--- src/rtl/serial_word_deserializer_if.sv ---
// Serial-in / word-out bundle between a bit source and the word consumer.
// The master drives the serial side and the slave produces the word side.
interface serial_word_deserializer_if #(
    parameter int WIDTH = 16
);
    localparam int LW = $clog2(WIDTH) + 1;

    logic             data_i;
    logic             data_val_i;
    logic             flush_i;
    logic [WIDTH-1:0] deser_data_o;
    logic [LW-1:0]    deser_len_o;
    logic             deser_data_val_o;

    modport master (
        output data_i, data_val_i, flush_i,
        input  deser_data_o, deser_len_o, deser_data_val_o
    );

    modport slave (
        input  data_i, data_val_i, flush_i,
        output deser_data_o, deser_len_o, deser_data_val_o
    );
endinterface

--- src/rtl/serial_word_deserializer.sv ---
// Packs an MSB-first serial stream into WIDTH-bit words; flush emits a
// zero-padded partial word together with its bit count.
module serial_word_deserializer #(
    parameter int WIDTH = 16
) (
    input  logic                         clk,
    input  logic                         srst_i,
    serial_word_deserializer_if.slave    bus
);
    localparam int LW = $clog2(WIDTH) + 1;
    localparam logic [WIDTH-1:0] MSB_ONE = {1'b1, {(WIDTH-1){1'b0}}};
    localparam logic [LW-1:0]    LAST    = LW'(WIDTH - 1);

    logic [WIDTH-1:0] sr_q, sr_d;
    logic [LW-1:0]    cnt_q, cnt_d;
    logic [WIDTH-1:0] data_q, data_d;
    logic [LW-1:0]    len_q, len_d;
    logic             val_q, val_d;

    logic [WIDTH-1:0] mask;
    logic [WIDTH-1:0] sr_acc;
    logic [LW-1:0]    n_eff;
    logic             complete;

    always_comb begin
        sr_d  = sr_q;
        cnt_d = cnt_q;
        data_d = data_q;
        len_d = len_q;
        val_d = 1'b0;

        // Word including this cycle's bit, so a coincident flush or completion sees it.
        mask     = MSB_ONE >> cnt_q;
        sr_acc   = sr_q;
        if (bus.data_val_i)
            sr_acc = (sr_q & ~mask) | (mask & {WIDTH{bus.data_i}});
        n_eff    = cnt_q + LW'(bus.data_val_i);
        complete = bus.data_val_i && (cnt_q == LAST);

        if (complete || (bus.flush_i && n_eff != '0)) begin
            val_d  = 1'b1;
            data_d = sr_acc;
            len_d  = n_eff;
            sr_d   = '0;
            cnt_d  = '0;
        end else if (bus.data_val_i) begin
            sr_d  = sr_acc;
            cnt_d = cnt_q + LW'(1);
        end
    end

    always_ff @(posedge clk or negedge srst_i) begin
        if (!srst_i) begin
            sr_q   <= '0;
            cnt_q  <= '0;
            data_q <= '0;
            len_q  <= '0;
            val_q  <= 1'b0;
        end else begin
            sr_q   <= sr_d;
            cnt_q  <= cnt_d;
            data_q <= data_d;
            len_q  <= len_d;
            val_q  <= val_d;
        end
    end

    assign bus.deser_data_o     = data_q;
    assign bus.deser_len_o      = len_q;
    assign bus.deser_data_val_o = val_q;
endmodule
--- src/flat_wrapper.sv ---
// flat-port wrapper written by rule: the top's interface ports become plain ports
module serial_word_deserializer_flat 
#(
    parameter int WIDTH = 16
)
  (clk, srst_i, bus_data_i, bus_data_val_i, bus_flush_i, bus_deser_data_o, bus_deser_len_o, bus_deser_data_val_o);
  serial_word_deserializer_if #(.WIDTH(WIDTH)) bus_i ();
  input  logic clk;
  input  logic srst_i;
  input wire logic [$bits(bus_i.data_i)-1:0] bus_data_i;
  input wire logic [$bits(bus_i.data_val_i)-1:0] bus_data_val_i;
  input wire logic [$bits(bus_i.flush_i)-1:0] bus_flush_i;
  output wire logic [$bits(bus_i.deser_data_o)-1:0] bus_deser_data_o;
  output wire logic [$bits(bus_i.deser_len_o)-1:0] bus_deser_len_o;
  output wire logic [$bits(bus_i.deser_data_val_o)-1:0] bus_deser_data_val_o;
  assign bus_i.data_i = bus_data_i;
  assign bus_i.data_val_i = bus_data_val_i;
  assign bus_i.flush_i = bus_flush_i;
  assign bus_deser_data_o = bus_i.deser_data_o;
  assign bus_deser_len_o = bus_i.deser_len_o;
  assign bus_deser_data_val_o = bus_i.deser_data_val_o;
  serial_word_deserializer #(.WIDTH(WIDTH)) u_core (.clk(clk), .srst_i(srst_i), .bus(bus_i));
endmodule
--- config.mk ---
export PLATFORM = ihp-sg13g2
export DESIGN_NAME = serial_word_deserializer_flat
export DESIGN_NICKNAME = d
export VERILOG_FILES = /design/src/rtl/serial_word_deserializer_if.sv /design/src/rtl/serial_word_deserializer.sv /design/src/flat_wrapper.sv
export SDC_FILE = /design/constraint.sdc
export NUM_CORES = 1
export LEC_CHECK = 0
export ABC_AREA = 1
export BUFFER_PORTS_ARGS = -buffer_cell sg13g2_buf_4
export CORE_MARGIN = 20
export CORE_UTILIZATION = 50
export CTS_CLUSTER_SIZE = 6
export DETAILED_ROUTE_END_ITERATION = 8
export GPL_ROUTABILITY_DRIVEN = 0
export GPL_TIMING_DRIVEN = 0
export PLACE_DENSITY = 0.72
export SYNTH_ARGS = -nofsm -noshare
export SYNTH_HDL_FRONTEND = slang
export SYNTH_SLANG_ARGS = --single-unit
--- constraint.sdc ---
create_clock -name clk -period 3.6 [get_ports clk]
set_input_delay 0.18 -clock clk [delete_from_list [all_inputs] [get_ports clk]]
set_output_delay 0.18 -clock clk [all_outputs]
set_load 0.02 [all_outputs]
Word level (Yosys, flattened, before mapping). Cells that the tools add are included.

Logic and storage cells: 24. Register bits after elaboration: 43.

$add $sub $neg: 2. Reduce and logical (&&, ||, !) cells: 5. Muxes and demuxes: 6. Bitwise operators: 4. Equal/unequal tests: 1. Shift operators: 1.

Operators by type and width (number): $mux 16 (3); $and 16x16->16 (2); $not 16->16 (1); $or 16x16->16 (1); $shr 16x5->16 const A (1); $mux 5 (2); $add 5x1->5 (1); $add 5x1->5 const B (1); $eq 5x4->1 const B (1); $reduce_bool 5->1 (1); $logic_and 1x1->1 (2); $reduce_bool 2->1 (1); $logic_or 1x1->1 (1); $mux 1 (1).

Depth between registers and ports, before layout. Gate-level depths: netlist of run 1.

Word-level depth: 7. Depth in mapped cells: 13.

Least setup slack after synthesis of run 1. OpenSTA, ideal clock, no wires.

Path type: register to register. Start: register u_core.cnt_q[0]. End: register u_core.data_q[14] (netlist: u_core.bus.deser_data_o[14]). Data arrival time: 1.055 ns. Stages on the path, launching flop included: 12. Buffers on the path: 3. Clock period less this slack: 1.176 ns. Path slack: 2.424 ns. Path through: dfrbpq_1 > buf_8 > nand3_1 > xnor2_1 > nor2_1 > nand3_1 > nand2_2 > nand2_2 > buf_8 > buf_8 > nand2_1 > o21ai_1.

Cells in the longest elaborated chain, start to end: 5.

Ends and longest elaborated chain: start, declared (line serial_word_deserializer.sv:15) `logic [LW-1:0] cnt_q, cnt_d;`; start signal, assigned (line serial_word_deserializer.sv:61) `cnt_q <= cnt_d;`; $shr 16x5->16 (line serial_word_deserializer.sv:33) `mask = MSB_ONE >> cnt_q;`; $not 16->16 (line serial_word_deserializer.sv:36) `sr_acc = (sr_q & ~mask) | (mask & {WIDTH{bus.data_i}});`; $and 16x16->16 (line serial_word_deserializer.sv:36); $or 16x16->16 (line serial_word_deserializer.sv:36); $mux 16 (line serial_word_deserializer.sv:35) `if (bus.data_val_i)`; end signal, assigned (line serial_word_deserializer.sv:62) `data_q <= data_d;`; end, declared (line serial_word_deserializer.sv:16) `logic [WIDTH-1:0] data_q, data_d;`.

Parallel ways exist; a longest one is shown, timed or not. A chain may end at the register's enable or synchronous reset.

Worst setup path in the final report of run 1.
Start: register u_core.cnt_q[0]. End: register u_core.data_q[3] (netlist: u_core.bus.deser_data_o[3]).

Same word-level chain as after synthesis.

==> reports/metrics.yaml, run 1 <==
clocking:
  cts-resized-gates: 0
  cts_root_buf: "sg13g2_buf_4"
  cts_max_level: 3
  post_cts_hold_buffer_count: 0
  clk_pin_slew_worst_paths_ns: 0.04
  clk_latency_ns: 0.23
  tritoncts: "built"
  cts.repair_timing.setup_buffer_count: 0
  clock-sinks: 43
  cts_max_path_buffers: 2
  cts_inserted_buffers: 9
power_and_ir_drop:
  leakage_nw: 196.1
  total_power_mw: 1.307
  power_density_mw_per_mm2: 295.1
  vdd.ir_drop.worst_mv: 3.378
grt:
  first_global_vias: 1653
  wire_length_of_the_first_global_routing_pass_um: 9554
  grt_start_max_net_pins: 9
  globalRouteOverflowTotal: 0
  number_of_antenna_violations_at_the_first_check_in_global_routing: 0
  grt_usage: 0.05481
route:
  detail_route.vias_per_cell: 5.406
  final_antenna_net_count: 0
  vias: 1530
  wl_metal3_um: 2805
  wl_per_cell_um: 20.95
  wirelength_um: 5928
  drc_errors: 0
  count_of_routing_violations_after_the_opening_detailed_route_iteration: 46
  detail_route.wirelength.metal2_um: 2941
  drtPass1Iterations: 4
  metal4_wirelength_um: 181
die:
  chipHeight_um: 127.0
  tap-cell-count: 0
  die_x_um: 127.0
  ioPinCount: 27
  design.core.area_sq_mm: 0.007185
  initial_core_util: 0.5268
  placementRows: 22
  die_area_sq_mm: 0.01613
logic_synthesis:
  seq_area_frac_synth: 0.5566
  synthCells: 228
  netlist-cell-type-count: 21
  synthDominantAreaCellType: "sg13g2_dfrbpq_1"
  synth_top_cells_by_area: "sg13g2_dfrbpq_1 56%, sg13g2_o21ai_1 8.9%, sg13g2_nand2_1 8.1%"
  yosysMostFrequentCell: "sg13g2_dfrbpq_1"
  ys_warn_count: 1
  mappedNetlistArea_sq_mm: 0.003785
  yosys.area.top_type_share: 0.5566
  synthesis.area_per_instance_sq_um: 16.60
  synth_nets: 233
  synth.ff_latch_count: 43
  synth_top_cells_by_count: "43 x sg13g2_dfrbpq_1, 42 x sg13g2_nand2_1, 37 x sg13g2_o21ai_1, 32 x sg13g2_inv_1, 16 x sg13g2_nand2_2"
  synth_ff_type: "sg13g2_dfrbpq_1"
sta:
  totalNegativeSetupSlack_ns: 0
  tightest_slew_ns: 0.2428
  maxSlewHeadroom: 0.9032
  finalSetupViolCount: 0
  final_min_period_over_clock_period: 0.4907
  report.final.slew_viol_count: 0
  fanout_violations: 0
  worst_clock_skew_ns: 0.003583
  rsz0062_at_grt: "false"
  min_period_ns: 1.767
  highest_attainable_clock_frequency_mhz: 566.1
  final-hold-violation-count: 0
flow_run:
  max-cap-violations: 0
setup_path:
  worstSetupEndpointType: "flip-flop"
  cp-start-kind: "flip-flop"
  cp_max_fo: 8
  critical_path_required_ns: 3.69
  r2r_end: "u_core.bus.deser_data_o[3]$_DFFE_PN0P_"
  worstReg2RegStart: "u_core.cnt_q[0]$_DFFE_PN0P_"
  r2r.worst_path.cells: 13
  worst-setup-path-type: "reg2reg"
  reg2reg_setup_slack_ns: 1.83
  timing.critical_path.arrival_ns: 1.86
worst_hold_path:
  hold_critical_path_depth: 2
  whs_endpoint: "u_core.cnt_q[3]$_DFFE_PN0P_"
  worstHoldPathType: "in2reg"
  min-delay-start: "bus_flush_i"
cells_and_area:
  growth_of_design_area_from_synthesis_to_finish_pct: 17.02
  num_antenna_cells: 0
  final_area_sq_mm: 0.004429
  drive_gt1_frac: 0.2332
  final_nets: 285
  layout.core_utilization: 0.6164
placement:
  buffers_on_ports: 26
  placedInstanceArea_sq_mm: 0.004271
  place.detailed.hpwl_um: 4588
run_status:
  result_of_the_run: "complete, no violations"
-- logic make-up (layout without fill, tap and decap cells) --
group           Yosys count  after routing  synth area share
xor+xnor                  3              3           0.01151
compound gates           40             40           0.09588
flops                    43             43            0.5566
simple gates            100            100            0.2344
buf+inv                  42             97            0.1016
-- power by group --
part           switching (mW)  internal [mW]
logic                   0.182          0.165
clock network           0.106         0.0960
registers              0.0221          0.736
total                   0.310          0.996
-- worst max-delay path by stage --
stage	slack, ns	start	to
floorplan	2.42	u_core.cnt_q[0]$_DFFE_PN0P_	u_core.bus.deser_data_o[14]$_DFFE_PN0P_
global placement	2.27	u_core.cnt_q[0]$_DFFE_PN0P_	u_core.bus.deser_data_o[6]$_DFFE_PN0P_
detailed placement	1.87	u_core.cnt_q[0]$_DFFE_PN0P_	u_core.bus.deser_data_o[6]$_DFFE_PN0P_
CTS	1.83	u_core.cnt_q[0]$_DFFE_PN0P_	u_core.bus.deser_data_o[6]$_DFFE_PN0P_
global route	1.66	u_core.cnt_q[0]$_DFFE_PN0P_	u_core.bus.deser_data_o[6]$_DFFE_PN0P_
finish	1.83	u_core.cnt_q[0]$_DFFE_PN0P_	u_core.bus.deser_data_o[3]$_DFFE_PN0P_
-- cell usage in the layout (no fill, tap or decap), types with 2 or more instances in the layout --
cell type,Yosys,final
sg13g2_nand2_1,42,42
sg13g2_nor2b_1,15,15
sg13g2_nor2_1,6,6
sg13g2_inv_1,32,37
sg13g2_xnor2_1,2,2
sg13g2_nand2b_2,4,4
sg13g2_nand2_2,16,16
sg13g2_o21ai_1,37,37
sg13g2_buf_8,8,8
sg13g2_buf_4,1,36
sg13g2_nand3_1,5,5
sg13g2_a21oi_1,3,3
sg13g2_nor3_1,7,7
sg13g2_dfrbpq_1,43,43
sg13g2_buf_1,1,16
-- registers in the layout (all words and copies together) (netlist names) --
register,flops
u_core.bus.deser_data_o,16
u_core.bus.deser_data_val_o,1
u_core.bus.deser_len_o,5
u_core.cnt_q,5
u_core.sr_q,16
-- worst max-delay path, stage by stage (launching register included) --
cell	delay, ns
sg13g2_dfrbpq_1	0.22
sg13g2_buf_8	0.09
sg13g2_buf_1	0.16
sg13g2_nand3_1	0.15
sg13g2_nor2_1	0.17
sg13g2_a21oi_1	0.09
sg13g2_nand3_1	0.09
sg13g2_nand2_2	0.10
sg13g2_nand2_2	0.06
sg13g2_buf_8	0.09
sg13g2_buf_8	0.07
sg13g2_buf_1	0.21
sg13g2_nand2_2	0.08
sg13g2_o21ai_1	0.05
-- routing by layer --
layer	track usage	vias up	part of all wire
Metal5	0	-	0
Metal4	0	0	0.031
Metal3	0.08917	27	0.47
Metal2	0.1359	644	0.50
Metal1	-	859	-
-- area by class of cell --
cell class	count	area, sq um
Clock inverter	5	27.22
Multi-Input combinational cell	143	1294
Clock buffer	9	130.6
Fill cell	383	2756
Timing Repair Buffer	41	486.3
Inverter	32	174.2
Sequential cell	43	2107
Buffer	10	210.5
-- through the flow --
step | hold slack, ns | setup slack, ns | std cells
final | 0.1088 | 1.833 | 283
after CTS | 0.09750 | 1.835 | 283
after global placement | 0.2674 | 2.270 | 254
after detailed placement | 0.2742 | 1.865 | 269
after global routing | 0.1026 | 1.659 | 283
after floorplan | 0.2558 | 2.424 | 228
Note: power is estimated with default switching activity, not from simulation.
==> inputs of run 2 (changes only) <==
--- a/config.mk
+++ b/config.mk
@@ -13,7 +13,7 @@
 export DETAILED_ROUTE_END_ITERATION = 8
 export GPL_ROUTABILITY_DRIVEN = 0
 export GPL_TIMING_DRIVEN = 0
-export PLACE_DENSITY = 0.72
+export PLACE_DENSITY = 0.75
 export SYNTH_ARGS = -nofsm -noshare
 export SYNTH_HDL_FRONTEND = slang
 export SYNTH_SLANG_ARGS = --single-unit
==> constraint.sdc (replaced) <==
create_clock -name clk -period 1.5 [get_ports clk]
set_input_delay 0.075 -clock clk [delete_from_list [all_inputs] [get_ports clk]]
set_output_delay 0.075 -clock clk [all_outputs]
set_load 0.02 [all_outputs]
==> reports/metrics.yaml, run 2 (synthesis results as in run 1) <==
power_and_ir_drop:
  power_density_mw_per_mm2: 725.8
  flop_pwr_share: 0.523
  net_load_switching_power_mw: 0.8573
  clkPwrFrac: 0.142
  leakage_nw: 184.3
  vdd.ir_drop.worst_mv: 10.77
  power_report.internal_total_mw: 2.637
  total_power_mw: 3.495
  combinationalPowerShare: 0.334
  swShare: 0.2453
route:
  wl_metal3_um: 2933
  final_antenna_net_count: 0
  count_of_routing_violations_after_the_opening_detailed_route_iteration: 89
  detail_route.vias_per_cell: 5.538
  vias: 1667
  drtPass1Iterations: 4
  metal4_wirelength_um: 107
  drc_errors: 0
  detail_route.wirelength.metal2_um: 4077
  wirelength_um: 7117
  topRoutingLayerUsed: "Metal4"
  wl_per_cell_um: 23.64
sta:
  final-hold-violation-count: 0
  rsz0062_at_grt: "true"
  finalSetupViolCount: 0
  worst_clock_skew_ns: 0.006851
  report.final.slew_viol_count: 0
  highest_attainable_clock_frequency_mhz: 681.0
  tightest_slew_ns: 0.2484
  min_period_ns: 1.469
  final_min_period_over_clock_period: 0.9790
  maxSlewHeadroom: 0.9009
  fin_hold_ws_ns: 0.04105
  fanout_violations: 0
flow_run:
  max-cap-violations: 0
placement:
  placedInstanceArea_sq_mm: 0.004278
  buffers_on_ports: 26
  place.detailed.hpwl_um: 4826
clocking:
  cts_max_path_buffers: 2
  cts_root_buf: "sg13g2_buf_4"
  tritoncts: "built"
  clock-sinks: 43
  clk_pin_slew_worst_paths_ns: 0.05
  cts_inserted_buffers: 9
  cts_max_level: 3
  clk_latency_ns: 0.24
cells_and_area:
  layout.core_utilization: 0.6702
  growth_of_design_area_from_synthesis_to_finish_pct: 27.23
  mostFrequentLayoutCells: "41 x sg13g2_dfrbpq_1, 39 x sg13g2_nand2_1, 37 x sg13g2_buf_4, 37 x sg13g2_o21ai_1, 36 x sg13g2_inv_1"
  final-seq-area_sq_mm: 0.002110
  final_common_cell: "sg13g2_dfrbpq_1"
  multi_input_comb_area_sq_mm: 0.001339
  num_antenna_cells: 0
  final_area_sq_mm: 0.004815
  fill_cells: 348
  final_nets: 303
  drive_gt1_frac: 0.2924
die:
  die_x_um: 127.0
  die_area_sq_mm: 0.01613
  design.core.area_sq_mm: 0.007185
  initial_core_util: 0.5268
  chipHeight_um: 127.0
  ioPinCount: 27
  placementRows: 22
  tap-cell-count: 0
setup_path:
  cp_max_fo: 8
  timing.critical_path.arrival_ns: 1.57
  cp-start-kind: "flip-flop"
  worstSetupEndpointType: "flip-flop"
  critical_path_required_ns: 1.60
  worst-setup-path-type: "reg2reg"
  reg2reg_setup_slack_ns: 0.03
run_status:
  result_of_the_run: "complete, no violations"
grt:
  wire_length_of_the_first_global_routing_pass_um: 10720
  globalRouteOverflowTotal: 0
  first_global_vias: 1739
  number_of_antenna_violations_at_the_first_check_in_global_routing: 0
  grt_usage: 0.06267
  grt_start_max_net_pins: 9
worst_hold_path:
  worstHoldPathType: "in2reg"
==> run 2: layer usage <==
layer | vias to the layer above | track usage
Metal2 | 747 | 0.1676
Metal3 | 28 | 0.09273
Metal4 | 0 | 0
Metal1 | 892 | -
Metal5 | - | 0
==> run 2: final cells by class <==
type                            count  area share
Sequential cell                    43      0.4382
Multi-Input combinational cell    143      0.2781
Timing Repair Buffer               60      0.1711
Buffer                              9     0.04333
Inverter                           32     0.03655
Clock buffer                        9     0.02713
Clock inverter                      5    0.005652
==> run 2: worst paths after layout <==
kind,cells after the start,start,endpoint
min in group asynchronous,2,srst_i,u_core.sr_q[8]$_DFFE_PN0P_
hold / removal,3,bus_data_val_i,u_core.cnt_q[1]$_DFFE_PN0P_
hold reg to reg,2,u_core.sr_q[0]$_DFFE_PN0P_,u_core.sr_q[0]$_DFFE_PN0P_
setup / recovery,13,u_core.cnt_q[0]$_DFFE_PN0P_,u_core.bus.deser_data_o[14]$_DFFE_PN0P_
setup reg to reg,13,u_core.cnt_q[0]$_DFFE_PN0P_,u_core.bus.deser_data_o[14]$_DFFE_PN0P_
max in group asynchronous,4,srst_i,u_core.bus.deser_len_o[4]$_DFFE_PN0P_
==> run 2: per-stage QoR <==
stage	instances	TNS, ns	setup slack, ns
2_1_floorplan	228	0	0.3236
3_3_place_gp	254	0	0.1737
3_5_place_dp	270	-5.948	-0.2186
4_1_cts	295	0	0.01393
5_1_grt	301	-0.5583	-0.05190
6_report	301	0	0.03146
==> run 2: power groups by stage <==
stage               Sequential (mW)  Combinational [mW]  Clock, mW
floorplan                      1.88               0.519          0
global placement               1.84               0.791          0
detailed placement             1.84               0.846          0
CTS                            1.82               0.990      0.497
global route                   1.84                1.25      0.547
finish                         1.83                1.17      0.497
==> run 2: timing repair <==
action                     CTS  global route
hold buffers                 1             0
hold endpoints to repair     1             0
gates resized for setup     21            20
pin swaps                    6             9
cloned                       0             0
setup buffers               10             9
setup endpoints to repair   35            35
==> run 2: worst max-delay path, stage by stage, from the launching register on <==
cell             delay, ns
sg13g2_dfrbpq_2       0.21
sg13g2_buf_8          0.08
sg13g2_buf_16         0.07
sg13g2_nand3_1        0.11
sg13g2_xnor2_1        0.15
sg13g2_nor2_2         0.07
sg13g2_nand3_1        0.09
sg13g2_buf_2          0.10
sg13g2_nand2_2        0.04
sg13g2_nand2_2        0.06
sg13g2_buf_8          0.10
sg13g2_buf_8          0.08
sg13g2_buf_8          0.08
sg13g2_o21ai_1        0.09
